===== src/rtl/cmp_feeder.sv =====
// -----------------------------------------------------------------------------
// cmp_feeder
//   Upstream operand sequencer for the combinational comparator "red".
//   Operand pairs are buffered in a small FIFO and driven one at a time onto
//   the comparator inputs (palabraA/palabraB). After SETTLE cycles the
//   comparator output Z is sampled. The result is then presented together
//   with the operands that produced it, using a valid/ready handshake.
//
// Parameters
//   WIDTH  : operand width, must match the comparator word width
//   DEPTH  : FIFO entries, power of two, >= 2
//   SETTLE : cycles from driving operands to sampling Z, >= 1
//
// Ports
//   clk, rst_n           : clock (rising edge), asynchronous active-low reset
//   in_valid/in_ready    : operand-pair input handshake (in_ready = !full)
//   in_a, in_b           : operands A and B
//   palabraA, palabraB   : registered operands driven to the comparator
//   Z                    : comparator result
//   res_valid/res_ready  : result output handshake
//   res_z, res_a, res_b  : captured Z and the operand pair belonging to it
//   res_count            : (only with CMP_FEEDER_COUNT_EN) saturating 8-bit
//                          count of completed result handshakes
//
// Optional feature macro: CMP_FEEDER_COUNT_EN
// -----------------------------------------------------------------------------
module cmp_feeder #(
  parameter int WIDTH  = 4,
  parameter int DEPTH  = 4,
  parameter int SETTLE = 1
) (
  input  logic             clk,
  input  logic             rst_n,
  input  logic             in_valid,
  output logic             in_ready,
  input  logic [WIDTH-1:0] in_a,
  input  logic [WIDTH-1:0] in_b,
  output logic [WIDTH-1:0] palabraA,
  output logic [WIDTH-1:0] palabraB,
  input  logic             Z,
  output logic             res_valid,
  input  logic             res_ready,
  output logic             res_z,
  output logic [WIDTH-1:0] res_a,
`ifdef CMP_FEEDER_COUNT_EN
  output logic [WIDTH-1:0] res_b,
  output logic [7:0]       res_count
`else
  output logic [WIDTH-1:0] res_b
`endif
);

  localparam int AW = (DEPTH > 1) ? $clog2(DEPTH) : 1;
  localparam int CW = (SETTLE > 1) ? $clog2(SETTLE) : 1;
  localparam logic [AW:0]   DEPTH_C  = (AW+1)'(DEPTH);
  localparam logic [AW:0]   ONE_C    = {{AW{1'b0}}, 1'b1};
  localparam logic [AW-1:0] PTR_ONE  = {{(AW-1){1'b0}}, 1'b1};
  localparam logic [CW-1:0] CNT_LOAD = CW'(SETTLE - 1);
  localparam logic [CW-1:0] CNT_ZERO = {CW{1'b0}};
  localparam logic [CW-1:0] CNT_ONE  = {{(CW-1){1'b0}}, 1'b1};

  typedef enum logic [1:0] {
    IDLE  = 2'd0,
    DRIVE = 2'd1,
    HOLD  = 2'd2
  } state_t;

  state_t                 state_r;
  state_t                 next_state_s;
  logic [2*WIDTH-1:0]     mem_r [DEPTH];
  logic [AW-1:0]          wr_ptr_r;
  logic [AW-1:0]          rd_ptr_r;
  logic [AW:0]            count_r;
  logic [CW-1:0]          cnt_r;
  logic                   full_s;
  logic                   empty_s;
  logic                   push_s;
  logic                   pop_s;
  logic                   capture_s;
  logic                   release_s;
  logic                   cnt_dec_s;

  // Full/empty come straight from the occupancy register, so a freshly
  // pushed pair is never visible to the pop logic in the same cycle.
  assign full_s   = (count_r == DEPTH_C);
  assign empty_s  = (count_r == {(AW+1){1'b0}});
  assign in_ready = ~full_s;
  // A push is refused while full, even when a pop happens in the same cycle.
  assign push_s   = in_valid & ~full_s;

  // FSM state register
  always_ff @(posedge clk or negedge rst_n) begin
    if (!rst_n) begin
      state_r <= IDLE;
    end else begin
      state_r <= next_state_s;
    end
  end

  // FSM next-state logic
  always_comb begin
    next_state_s = state_r;
    case (state_r)
      IDLE: begin
        if (!empty_s) next_state_s = DRIVE;
        else          next_state_s = IDLE;
      end
      DRIVE: begin
        if (cnt_r == CNT_ZERO) next_state_s = HOLD;
        else                   next_state_s = DRIVE;
      end
      HOLD: begin
        if (res_ready) begin
          // Back-to-back: go straight to DRIVE when more work is queued
          if (!empty_s) next_state_s = DRIVE;
          else          next_state_s = IDLE;
        end else begin
          next_state_s = HOLD;
        end
      end
      default: next_state_s = IDLE;
    endcase
  end

  // FSM output decode: datapath strobes for pop, Z capture, result release
  always_comb begin
    pop_s     = 1'b0;
    capture_s = 1'b0;
    release_s = 1'b0;
    cnt_dec_s = 1'b0;
    case (state_r)
      IDLE: begin
        pop_s = ~empty_s;
      end
      DRIVE: begin
        if (cnt_r == CNT_ZERO) capture_s = 1'b1;
        else                   cnt_dec_s = 1'b1;
      end
      HOLD: begin
        release_s = res_ready;
        pop_s     = res_ready & ~empty_s;
      end
      default: begin
        pop_s = 1'b0;
      end
    endcase
  end

  // FIFO storage (contents need no reset; occupancy is tracked by count_r)
  always_ff @(posedge clk) begin
    if (push_s) begin
      mem_r[wr_ptr_r] <= {in_a, in_b};
    end
  end

  // FIFO pointers and occupancy
  always_ff @(posedge clk or negedge rst_n) begin
    if (!rst_n) begin
      wr_ptr_r <= {AW{1'b0}};
      rd_ptr_r <= {AW{1'b0}};
      count_r  <= {(AW+1){1'b0}};
    end else begin
      if (push_s) wr_ptr_r <= wr_ptr_r + PTR_ONE;
      if (pop_s)  rd_ptr_r <= rd_ptr_r + PTR_ONE;
      case ({push_s, pop_s})
        2'b10:   count_r <= count_r + ONE_C;
        2'b01:   count_r <= count_r - ONE_C;
        default: count_r <= count_r;
      endcase
    end
  end

  // Comparator operand registers and settle counter; operands only move on a
  // pop, so Z is stable for the whole DRIVE window.
  always_ff @(posedge clk or negedge rst_n) begin
    if (!rst_n) begin
      palabraA <= {WIDTH{1'b0}};
      palabraB <= {WIDTH{1'b0}};
      cnt_r    <= CNT_ZERO;
    end else begin
      if (pop_s) begin
        {palabraA, palabraB} <= mem_r[rd_ptr_r];
        cnt_r                <= CNT_LOAD;
      end else if (cnt_dec_s) begin
        cnt_r <= cnt_r - CNT_ONE;
      end
    end
  end

  // Result registers: capture at the end of DRIVE, hold until accepted
  always_ff @(posedge clk or negedge rst_n) begin
    if (!rst_n) begin
      res_valid <= 1'b0;
      res_z     <= 1'b0;
      res_a     <= {WIDTH{1'b0}};
      res_b     <= {WIDTH{1'b0}};
    end else begin
      if (capture_s) begin
        res_valid <= 1'b1;
        res_z     <= Z;
        res_a     <= palabraA;
        res_b     <= palabraB;
      end else if (release_s) begin
        res_valid <= 1'b0;
      end
    end
  end

`ifdef CMP_FEEDER_COUNT_EN
  // Saturating count of completed result handshakes
  always_ff @(posedge clk or negedge rst_n) begin
    if (!rst_n) begin
      res_count <= 8'd0;
    end else begin
      if (res_valid && res_ready && (res_count != 8'hFF)) begin
        res_count <= res_count + 8'd1;
      end
    end
  end
`endif

endmodule


===== config.mk =====
export PLATFORM = ihp-sg13g2
export DESIGN_NAME = cmp_feeder
export DESIGN_NICKNAME = d
export VERILOG_FILES = /design/src/rtl/cmp_feeder.sv
export SDC_FILE = /design/constraint.sdc
export NUM_CORES = 1
export LEC_CHECK = 0
export ABC_CLOCK_PERIOD_IN_PS = 1100
export BUFFER_PORTS_ARGS = -buffer_cell sg13g2_buf_4
export CAP_MARGIN = 0
export CORE_MARGIN = 24
export CORE_UTILIZATION = 35
export DETAILED_ROUTE_END_ITERATION = 8
export HOLD_SLACK_MARGIN = 0.05
export PLACE_DENSITY = 0.6
export SLEW_MARGIN = 10
export SYNTH_ARGS = -nofsm -noshare
export SYNTH_HDL_FRONTEND = slang
export SYNTH_SLANG_ARGS = --single-unit
export TNS_END_PERCENT = 10

===== constraint.sdc =====
create_clock -name clk -period 1.1 [get_ports clk]
set_clock_uncertainty 0.2 [all_clocks]
set_input_delay 0.165 -clock clk [delete_from_list [all_inputs] [get_ports clk]]
set_output_delay 0.165 -clock clk [all_outputs]
set_load 0.02 [all_outputs]

# --- Word-level counts from Yosys, hierarchy flattened ---
# Memory sizes are Yosys's and may differ from the RTL's. A register that Yosys moved wholly into a read port is not among the register bits.
# Cells that the tools add are included.
totals:
  ff_bits: 20
  ram_bits: 32
  inputBits: 13
  output_inout_bits: 19
  memories: 1
op_classes:
  add_sub_neg: 5
  eq_ne: 5
  mux: 17
  n_bitwise: 4
  reduce_logical: 6
mem_list:
  columns: ["memory", "depth", "width", "read_ports", "rd_ports_with_merged_regs", "write_ports", "line_no", "rtl"]
  rows:
  - ["mem_r", 4, 8, 1, 1, 1, "70", "logic [2*WIDTH-1:0] mem_r [DEPTH];"]
op_table:
  columns: ["op", "count"]
  rows:
  - ["2-to-1 mux 1 bit", 12]
  - ["one-hot mux 2 bit (3 select lines)", 1]
  - ["one-hot mux 3 bit (2 select lines)", 1]
  - ["nonzero test 2 bit", 3]
  - ["adder 2 x 1 -> 2 bit, second input constant", 2]
  - ["equality test 2 x 1 -> 1 bit, second input constant", 2]
  - ["equality test 2 bit, second input constant", 2]
  - ["2-to-1 mux 2 bit", 2]
  - ["adder 3 x 1 -> 3 bit, second input constant", 1]
  - ["equality test 3 bit, second input constant", 1]
  - ["zero test 3 bit", 1]
  - ["subtractor 3 x 1 -> 3 bit, second input constant", 1]
  - ["AND 1 bit", 2]
  - ["zero test 2 bit", 1]
  - ["NOT 1 bit", 2]
  - ["one-hot mux 1 bit (2 select lines)", 1]
  - ["zero test 1 bit", 1]
  - ["subtractor 1 bit, second input constant", 1]

# --- Depth between registers and ports, before layout ---
# Gate-level depths: netlist of run 1.
logic_depth:
  ltp_word: 6
  ltp_mapped: 6
  depth_no_buf: 4

# --- Worst setup path before layout of run 1 ---
# Ideal clock, no wire load.
synth_path:
  path_kind: "reg2reg"
  startpoint: "register count_r[0]"
  endpoint: "memory mem_r[3][0] (netlist bit)"
  arrival_ps: 841
  required_time_ps: 778
  slack_ps: -63
  stages_incl_launch_ff: 7
  synth_period_minus_slack_ps: 1163
  path_cell_list: "dfrbpq_1 buf_16 nor2_2 nand2_2 and4_1 buf_8 mux2_1"
synth_between:
  elab_chain_cells: 5
synth_rtl:
  columns: ["item", "line_no", "rtl"]
  rows:
  - ["start: declaration", "73", "logic [AW:0] count_r;"]
  - ["start signal: assignment", "161", "count_r <= {(AW+1){1'b0}};"]
  - ["start signal: assignment", "166", "2'b10: count_r <= count_r + ONE_C;"]
  - ["start signal: assignment", "167", "2'b01: count_r <= count_r - ONE_C;"]
  - ["equality test 3 bit", "85", "assign full_s = (count_r == DEPTH_C);"]
  - ["NOT 1 bit", null, null]
  - ["via in_ready", "35", "output logic in_ready,"]
  - ["AND 1 bit", "89", "assign push_s = in_valid & ~full_s;"]
  - ["2-to-1 mux 1 bit", "151", "if (push_s) begin"]
  - ["2-to-1 mux 1 bit (implied by the code)", "152", "mem_r[wr_ptr_r] <= {in_a, in_b};"]
  - ["end: declaration", "70", null]
# The timed path passes the listed nets, and every way through them passes these cells.

# --- Worst setup path in the final report of run 1 ---
layout_path:
  startpoint: "register count_r[1]"
  endpoint: "output in_ready"
layout_between:
  elab_chain_cells: 2
layout_rtl:
  columns: ["item", "line_no", "rtl"]
  rows:
  - ["equality test 3 bit", "85", null]
  - ["NOT 1 bit", "87", "assign in_ready = ~full_s;"]
  - ["end: declaration", "35", null]
# No other way between the ends.

==> out/metrics.yaml, run 1 <==
rows: 30
fillCellCount: 758
finalSetupViolCount: 18
violations: "max-fanout violations, negative setup slack"
critical_path_arrival_ns: 0.82
drv_fanout: 1
ir_drop_mv: 10.91
n_antenna_cell: 0
crit_path_max_fanout: 3
n_tap_cell: 0
numClockSinks: 60
die_area_um2: 27230
nNetsFinal: 305
setup-tns-final_ns: -0.5008
powerDensity_nw_per_um2: 1530
dr.pass1.iters: 4
antenna_found_initial: 0
hold_path_end: "count_r[2]"
cts-htree-levels: 4
ys_types: 28
status: "finished, violations left"
worstRegToRegCells: 6
start_util_pct: 36.24
holdCritPathClass: "primary input to flip-flop"
synth_area_leaders: "dfrbpq_1 61%, mux2_1 19%, mux4_1 6.4%"
wl_um: 7608
grt_use_total_pct: 4.182
max_freq_mhz: 841.5
internal-power_uw: 7601
r2r-end: "mem_r[1][5]"
grt_max_degree: 17
io_buffers: 31
ant_nets: 0
dp_slack_ns: -0.004009
drc_errors: 0
via_count: 1642
synth_area_um2: 4794
coreArea_um2: 13230
r2r_slack_ns: -0.03
cts_buffers: 17
period_minus_slack_ns: 1.188
min_from: "in_valid"
drtIter0Drc: 79
slew_violations: 0
cp-end-kind: "output port"
worst-setup-path-type: "flip-flop to output port"
fin_ws_ns: -0.08829
pwr-share-clk_pct: 19.1
cts_tree: "done"
grt_pass1_wl_um: 12080
clock_latency_ns: 0.33
gp_congestion: 0.4648
synth-seq-cells: 60
yosysTopAreaCell: "dfrbpq_1"
synthCells: 175
swShare_pct: 22.15
area_delta_synth_final_pct: 33.12
synth.avg_cell_area_um2: 27.39
p_sw_uw: 2163
finalHoldViolations: 0
drv_cap: 0
grt_pass1_vias: 1890
p_seq_share_pct: 50.6
combPwrFrac_pct: 30.3
clk_pin_slew_ns: 0.03
seq_area_frac_synth_pct: 61.32
p_leak_uw: 0.4728
via_per_inst: 5.384
fin_crit_sh_pct: 108.0
wire_per_inst_um: 24.94
layout-drive-gt1-share_pct: 22.95
grt-ovfl-total: 0
fin_util_pct: 48.24
slew_headroom_pct: 92.55
yosys_warnings: 1
synth_top_area_share_pct: 61.32
die_height_um: 165.0
worstMarginPinSlew_ns: 0.1867
regToRegStartpoint: "count_r[1]"
grt_setup_unrepaired: "yes"
clockBufferDepth: 2
holdPathStages: 6
critPathRequiredTime_ns: 0.73
clockRootBuffer: "buf_4"
cp-start-kind: "flip-flop"
die_w_um: 165.0
dp_hpwl_um: 5457
io_pins: 32
[critical path: stages, from the launching register on]
cell and delay, ns:
dfrbpq_2 0.19, nor2_2 0.07, nand2_2 0.06, buf_2 0.09, buf_4 0.08
[through the flow]
step / total power [µW] / area (µm²) / instances / hold WS (ns)
finish: 9765 / 6381 / 305 / 0.05047
global route: 10290 / 6381 / 305 / 0.06214
CTS: 9804 / 6323 / 302 / 0.03568
detailed placement: 7804 / 5556 / 253 / 0.1029
global placement: 7768 / 5556 / 253 / 0.09785
floorplan: 6935 / 5020 / 206 / 0.06201
[cells by family after synthesis]
kind of cell | synth area share [%]
flip-flops | 61.32
multiplexers | 24.91
AND/OR/NAND/NOR | 5.375
buffers and inverters | 4.126
AO/OA/AOI/OAI | 2.612
XOR/XNOR | 1.514
other | 0.1514
[power groups by stage]
stage / Combinational, µW / Clock (µW) / Sequential [µW]
detailed placement: 2830 / 0 / 4980
global route: 3220 / 2030 / 5040
global placement: 2800 / 0 / 4970
CTS: 2940 / 1910 / 4950
finish: 2960 / 1870 / 4940
floorplan: 1920 / 0 / 5020
[how the worst max path moves through the flow]
| stage | startpoint | endpoint | cells past startpoint |
|---|---|---|---|
| 2_1_floorplan | count_r[0] | mem_r[3][0] | 6 |
| 3_3_place_gp | state_r[0] | res_z | 4 |
| 3_5_place_dp | in_valid | count_r[2] | 6 |
| 4_1_cts | count_r[0] | in_ready | 4 |
| 5_1_grt | count_r[1] | in_ready | 4 |
| 6_report | count_r[1] | in_ready | 4 |
[cells in the mapped netlist]
| master | instances |
|---|---|
| nor2_2 | 1 |
| nand2b_1 | 2 |
| nor2b_1 | 2 |
| tiehi | 1 |
| nand3_1 | 3 |
| and4_2 | 1 |
| nand2_2 | 1 |
| xnor2_1 | 4 |
| buf_4 | 2 |
| nand2_1 | 3 |
| nor3_2 | 1 |
| inv_1 | 5 |
| buf_1 | 1 |
| xor2_1 | 1 |
| or3_1 | 1 |
| and4_1 | 2 |
| nor2_1 | 4 |
| buf_8 | 3 |
| dfrbpq_1 | 60 |
| a21oi_1 | 8 |
| a21o_1 | 3 |
| nor4_1 | 1 |
| buf_2 | 2 |
| mux2_1 | 49 |
| buf_16 | 1 |
| nor3_1 | 4 |
| mux4_1 | 8 |
| a221oi_1 | 1 |
[layout by cell type (no fill, tap or decap), types with 2 or more instances in the layout]
master and count:
mux4_1 8, and4_1 2, nand2_1 3, dlygate4sd3_1 14, nor3_1 3, tiehi 32, nor3_2 2, inv_1 9
buf_2 5, buf_4 33, nor2_1 4, nand3_1 3, xnor2_1 4, nand2b_1 2, mux2_1 49, buf_1 30
buf_8 22, dfrbpq_1 57, dfrbpq_2 3, a21oi_1 7, a21o_1 3
[area by class of cell]
cell class,instances,area (µm²),area share [%]
clock buffer,28,471.7,7.393
clock inverter,4,21.77,0.3412
inverter,5,27.22,0.4265
multi-input combinational,100,1666,26.10
sequential,60,2945,46.15
tie,32,232.2,3.639
timing repair buffer,76,1018,15.95
[per-layer routing]
layer	wire length, µm	up-vias	global-route usage, %
Metal1	-	905	-
Metal2	4097	728	10.24
Metal3	3464	9	6.858
Metal5	0	-	0
Metal4	46	0	0
[flip-flops by register name, indices dropped and copies added, names as in the netlist, 3 cells and up]
register	flops
count_r	3
mem_r	32
palabraA	4
palabraB	4
res_a	4
res_b	4
[what timing repair did]
action	CTS	global route
setup buffers	4	2
hold buffers	13	1
hold endpoints to repair	63	13
gates cloned	0	0
resized for setup	6	5
endpoints found under the setup margin	9	52
pin swaps	2	1
No activity file was read; power rests on OpenSTA's default activity.
==> inputs of run 2 (changes only) <==
--- a/config.mk
+++ b/config.mk
@@ -5,6 +5,7 @@
 export SDC_FILE = /design/constraint.sdc
 export NUM_CORES = 1
 export LEC_CHECK = 0
+export ABC_AREA = 1
 export ABC_CLOCK_PERIOD_IN_PS = 1100
 export BUFFER_PORTS_ARGS = -buffer_cell sg13g2_buf_4
 export CAP_MARGIN = 0
@@ -12,7 +13,7 @@
 export CORE_UTILIZATION = 35
 export DETAILED_ROUTE_END_ITERATION = 8
 export HOLD_SLACK_MARGIN = 0.05
-export PLACE_DENSITY = 0.6
+export PLACE_DENSITY = 0.59
 export SLEW_MARGIN = 10
 export SYNTH_ARGS = -nofsm -noshare
 export SYNTH_HDL_FRONTEND = slang
==> run 2 against run 1 <==
Compared with the run above: clock-buffer cell count unchanged; critical path type unchanged; combinational power increased by 5%; sequential power decreased by 3%; global-route usage increased by 0.71 points; sequential cell count unchanged; fmax decreased by 0.96%; cell count increased by 49%; first-iteration DRC count increased by 19%; the flow finishes with violations (negative hold slack, max-fanout violations, negative setup slack); largest cell class unchanged; sequential share of layout area decreased by 3.1 points; via count increased by 40%.
==> out/metrics.yaml, run 2 <==
status: "finished, violations left"
violations: "negative hold slack, max-fanout violations, negative setup slack"
critPathRequiredTime_ns: 0.73
io_buffers: 31
antenna_found_initial: 0
grt-ovfl-total: 0
hold_slack_ns: -0.06140
mostFrequentLayoutCells: "97 x nand2_1, 57 x dfrbpq_1, 38 x buf_4, 35 x buf_1, 32 x tiehi"
grt_setup_unrepaired: "yes"
worstMarginPinSlew_ns: 0.1977
min_from: "in_valid"
synth.avg_cell_area_um2: 15.98
rows: 30
slew_headroom_pct: 92.11
die_height_um: 167.5
io_pins: 32
regToRegStartpoint: "count_r[1]"
cts_tree: "done"
seq_area_frac_synth_pct: 58.78
ctsHoldBuffers: 11
synth_commonest_cells: "117 x nand2_1, 60 x dfrbpq_1, 29 x nor2_1, 19 x inv_1, 17 x nand2b_1"
fin_crit_sh_pct: 109.1
synth_area_um2: 5000
ys_types: 23
n_tap_cell: 0
grt_max_degree: 17
setup-tns-final_ns: -0.6347
powerDensity_nw_per_um2: 1435
gp_congestion: 0.5012
slew_violations: 0
final_common_cell: "nand2_1"
yosys_warnings: 1
critical_path_arrival_ns: 0.83
crit_start: "count_r[1]"
via_count: 2301
ant_nets: 0
cp-start-kind: "flip-flop"
fin_util_pct: 50.47
start_util_pct: 36.89
yosysTopAreaCell: "dfrbpq_1"
period_minus_slack_ns: 1.200
grt_pass1_wl_um: 15190
max_freq_mhz: 833.5
cts-htree-levels: 4
drc_errors: 0
nNetsFinal: 453
die_area_um2: 28070
via_per_inst: 5.079
placed_cells: 401
drtIter0Drc: 94
layout-drive-gt1-share_pct: 22.74
holdCritPathClass: "primary input to flip-flop"
crit_path_max_fanout: 2
die_w_um: 167.5
ir_drop_mv: 20.35
clk_pin_slew_ns: 0.03
worst-setup-path-type: "flip-flop to output port"
wire_per_inst_um: 21.04
p_leak_uw: 0.4624
drv_cap: 0
clockBufferDepth: 2
largest_register_ffs: 32
area_delta_synth_final_pct: 36.79
numClockSinks: 60
final_cells: 453
cp-end-kind: "output port"
synth_top_area_share_pct: 58.78
grt_use_total_pct: 4.891
regMostFlops: "mem_r"
synth_area_leaders: "dfrbpq_1 59%, nand2_1 17%, nor2_1 4.2%"
finalSetupViolCount: 22
clock_latency_ns: 0.34
finalHoldViolations: 4
ys.flop_type: "dfrbpq_1"
synth-seq-cells: 60
coreArea_um2: 13550
cts_buffers: 17
n_antenna_cell: 0
fin_ws_ns: -0.09977
dr.pass1.iters: 4
dp_hpwl_um: 7038
yosysMostFrequentCell: "nand2_1"
wl_um: 9533
clockRootBuffer: "buf_4"
synthCells: 313
grt_pass1_vias: 2503
drv_fanout: 1
-- run 2: changes by cell type after synthesis, moves of 3 or more --
cell | before | now
mux4_1 | 8 | 0
buf_2 | 2 | 6
nor2_1 | 4 | 29
a21oi_1 | 8 | 2
mux2_1 | 49 | 5
a22oi_1 | 0 | 8
nand2_1 | 3 | 117
o21ai_1 | 0 | 14
inv_1 | 5 | 19
nand3_1 | 3 | 13
nand2b_1 | 2 | 17
buf_8 | 3 | 0
-- run 2: cells by family after synthesis --
logic type,after synthesis,synth area share (%)
other,1,0.1451
xor gates and xnor gates,3,0.8709
and+or+nand+nor,188,29.32
DFF,60,58.78
AOI/OAI and AO/OA,25,4.893
muxes,5,1.814
buffers and inverters,31,4.173
-- run 2: metrics by stage --
step | total power (µW) | hold slack, ns | instance area, µm² | worst slack, ns
CTS | 9752 | -0.06615 | 6699 | -0.1085
floorplan | 6496 | 0.06046 | 5229 | -0.03107
global placement | 7663 | 0.07295 | 5942 | -0.05499
detailed placement | 7739 | 0.07758 | 5942 | -0.07940
global route | 10440 | -0.05868 | 6840 | -0.1631
finish | 9813 | -0.06140 | 6840 | -0.09977
-- run 2: cell type report --
cell class	count	area (µm²)
fillers	798	6713
inverters	23	143.3
tie cells	32	232.2
clock inverters	4	21.77
repair buffers	85	1096
flip-flops and latches	60	2945
clock buffers	28	471.7
multi-input cells	221	1931
-- run 2: path summary, 6_finish.rpt --
check,to,slack (ns),depth (start not counted)
min,wr_ptr_r[0],-0.06,4
max reg2reg,palabraB[2],-0.05,8
min reg2reg,wr_ptr_r[0],0.08,1
max,in_ready,-0.1,4
max in group asynchronous,res_b[2],0.22,3
min in group asynchronous,state_r[0],0.21,2
-- run 2: critical path, cell delays in order, from the launching register on --
cell and delay (ns):
dfrbpq_2 0.19, nor2_2 0.08, nand2_2 0.07, buf_2 0.09, buf_8 0.08
-- run 2: report_power, final --
group          internal [µW]  switching, µW
combinational           1510           1610
clock                   1220            669
sequential              4420            392
total                   7150           2670
-- run 2: repair_timing --
item | 4_1_cts | 5_1_grt
pin swaps | 3 | 5
resized for setup | 4 | 29
gates cloned | 0 | 0
endpoints found under the hold margin | 56 | 14
setup buffers | 6 | 3
setup endpoints to repair | 34 | 55
-- run 2: routing by layer --
metal   global-route usage (%)  vias up  wire [µm]
Metal5                       0        -          0
Metal4                 0.01585        0        178
Metal3                   8.265       29       4337
Metal2                   11.63     1003       5016
Metal1                       -     1269          -
==> inputs of run 3 (changes only) <==
--- a/config.mk
+++ b/config.mk
@@ -9,11 +9,13 @@
 export ABC_CLOCK_PERIOD_IN_PS = 1100
 export BUFFER_PORTS_ARGS = -buffer_cell sg13g2_buf_4
 export CAP_MARGIN = 0
+export CELL_PAD_IN_SITES_DETAIL_PLACEMENT = 2
+export CELL_PAD_IN_SITES_GLOBAL_PLACEMENT = 2
 export CORE_MARGIN = 24
-export CORE_UTILIZATION = 35
+export CORE_UTILIZATION = 34
 export DETAILED_ROUTE_END_ITERATION = 8
 export HOLD_SLACK_MARGIN = 0.05
-export PLACE_DENSITY = 0.59
+export PLACE_DENSITY = 0.8
 export SLEW_MARGIN = 10
 export SYNTH_ARGS = -nofsm -noshare
 export SYNTH_HDL_FRONTEND = slang
==> run 3 against run 2 <==
Compared with the run above: cell count is 1.5% higher; worst setup slack worse by 0.048 ns; core utilization is 0.097 points lower; the flow still finishes with violations (negative hold slack, max-fanout violations, negative setup slack); clock-buffer cell count stayed put; sequential share of layout area is 1.8 points lower; global-route usage is 1.2 points higher; wire length is 34% higher; critical endpoint is now mem_r[2][7].
==> out/metrics.yaml, run 3 (synthesis gave the netlist of run 2 again) <==
rows: 31
worstMarginPinSlew_ns: 0.1926
worstPathCellList: "nor2_2, buf_1, a21oi_2, nand3_1, buf_1, buf_4, nand2_1, nand2_2"
final_cells: 460
max_freq_mhz: 801.7
p_total_uw: 10500
period_minus_slack_ns: 1.247
dpl_cell_area_um2: 6015
via_count: 2433
grt_use_total_pct: 6.084
dp_hpwl_um: 8948
n_tap_cell: 0
wl_metal2_um: 7573
drtIter0Drc: 97
wl_um: 12760
grt_setup_unrepaired: "yes"
grt_pass1_vias: 2717
drv_fanout: 1
clock_latency_ns: 0.33
dp_slack_ns: -0.08112
drc_errors: 0
finalSetupViolCount: 46
gp_congestion: 0.4993
worst-setup-path-type: "flip-flop to flip-flop"
drv_cap: 0
p_leak_uw: 0.4865
layout-drive-gt1-share_pct: 32.39
cp_slowest_cell: "dfrbpq_2"
die_w_um: 169.3
hold_slack_ns: -0.04007
fin_ws_ns: -0.1474
cts_tree: "done"
dr.pass1.iters: 4
cts-htree-levels: 4
dr_wl_metal4_um: 250
violations: "negative hold slack, max-fanout violations, negative setup slack"
grt-ovfl-total: 0
die_area_um2: 28650
topRoutingLayerUsed: "Metal4"
coreArea_um2: 14170
slew_violations: 0
slew_headroom_pct: 92.32
cp-end-kind: "flip-flop"
critPathRequiredTime_ns: 1.11
holdCritPathClass: "primary input to flip-flop"
clockBufferDepth: 2
io_pins: 32
largest_register_ffs: 32
nNetsFinal: 460
cp-start-kind: "flip-flop"
grt_max_degree: 17
io_buffers: 31
clockRootBuffer: "buf_4"
critical_path_arrival_ns: 1.26
n_antenna_cell: 0
antenna_found_initial: 0
placed_cells: 406
crit_path_max_fanout: 8
grt_pass1_wl_um: 18990
final_common_cell: "nand2_1"
dr_wl_metal3_um: 4940
area_delta_synth_final_pct: 42.78
cts_buffers: 17
ir_drop_mv: 27.46
die_height_um: 169.3
mostFrequentLayoutCells: "65 x nand2_1, 55 x nand2_2, 55 x dfrbpq_1, 37 x buf_4"
fillCellCount: 888
regMostFlops: "mem_r"
wire_per_inst_um: 27.75
finalHoldViolations: 1
fin_crit_sh_pct: 113.4
crit_top_cell: "buf_1"
powerDensity_nw_per_um2: 1471
numClockSinks: 60
slowest_delay_ns: 0.19
stdcell_area_um2: 7140
clk_pin_slew_ns: 0.03
status: "finished, violations left"
via_per_inst: 5.289
ant_nets: 0
start_util_pct: 35.28
-- run 3: cell count changes in the layout (fill, tap and decap cells not counted), sizes merged --
cell  delta
buf      +7
-- run 3: report_power, final --
group	switching (µW)	internal, µW	total (µW)
Combinational	1990	1740	3730
Sequential	427	4420	4850
Clock	699	1220	1920
-- run 3: path summary, 6_finish.rpt --
| path | startpoint | end | slack (ns) | depth (start not counted) |
|---|---|---|---|---|
| max | count_r[1] | mem_r[2][7] | -0.15 | 8 |
| min | in_valid | wr_ptr_r[0] | -0.04 | 4 |
| max in group asynchronous | rst_n | palabraA[3] | 0.28 | 3 |
| min in group asynchronous | rst_n | res_a[2] | 0.21 | 2 |
| max reg2reg | count_r[1] | mem_r[2][7] | -0.15 | 8 |
| min reg2reg | mem_r[0][2] | mem_r[0][2] | 0.09 | 2 |
-- run 3: metal layers --
metal   global-route usage, %  vias to the layer above
Metal1                      -                     1287
Metal2                  16.08                     1120
Metal3                  9.044                       26
Metal4                      0                        0
Metal5                      0                        -
-- run 3: per-stage QoR --
stage	setup TNS (ns)	util (%)	hold WS [ns]
3_5_place_dp	-1.617	42.43	0.07731
3_3_place_gp	-0.7060	42.43	0.07427
6_report	-3.203	50.37	-0.04007
5_1_grt	-6.471	50.37	-0.05347
4_1_cts	-2.292	48.63	-0.08290
2_1_floorplan	-0.3244	-	0.06046
-- run 3: layout make-up --
| class | count | area (µm²) | share of cell area, % |
|---|---|---|---|
| Sequential cell | 60 | 2948 | 41.30 |
| Multi-Input combinational cell | 221 | 2054 | 28.77 |
| Timing Repair Buffer | 92 | 1239 | 17.36 |
| Clock buffer | 28 | 471.7 | 6.607 |
| Tie cell | 32 | 232.2 | 3.253 |
| Inverter | 23 | 172.4 | 2.414 |
| Clock inverter | 4 | 21.77 | 0.3050 |
-- run 3: critical path, delay by kind of cell, from the launching register on --
kind / cells / cell delay (ns)
AND/OR/NAND/NOR: 4 / 0.34
buffers and inverters: 3 / 0.32
flip-flops: 1 / 0.19
AO/OA/AOI/OAI: 1 / 0.08
-- run 3: what timing repair did --
action                                  in CTS  in global routing
setup buffers                                5                  5
gates resized for setup                     33                 48
hold buffers                                11                  1
endpoints found under the setup margin      43                 62
pin swaps                                   17                  7
endpoints found under the hold margin       66                 17
cloned                                       0                  0
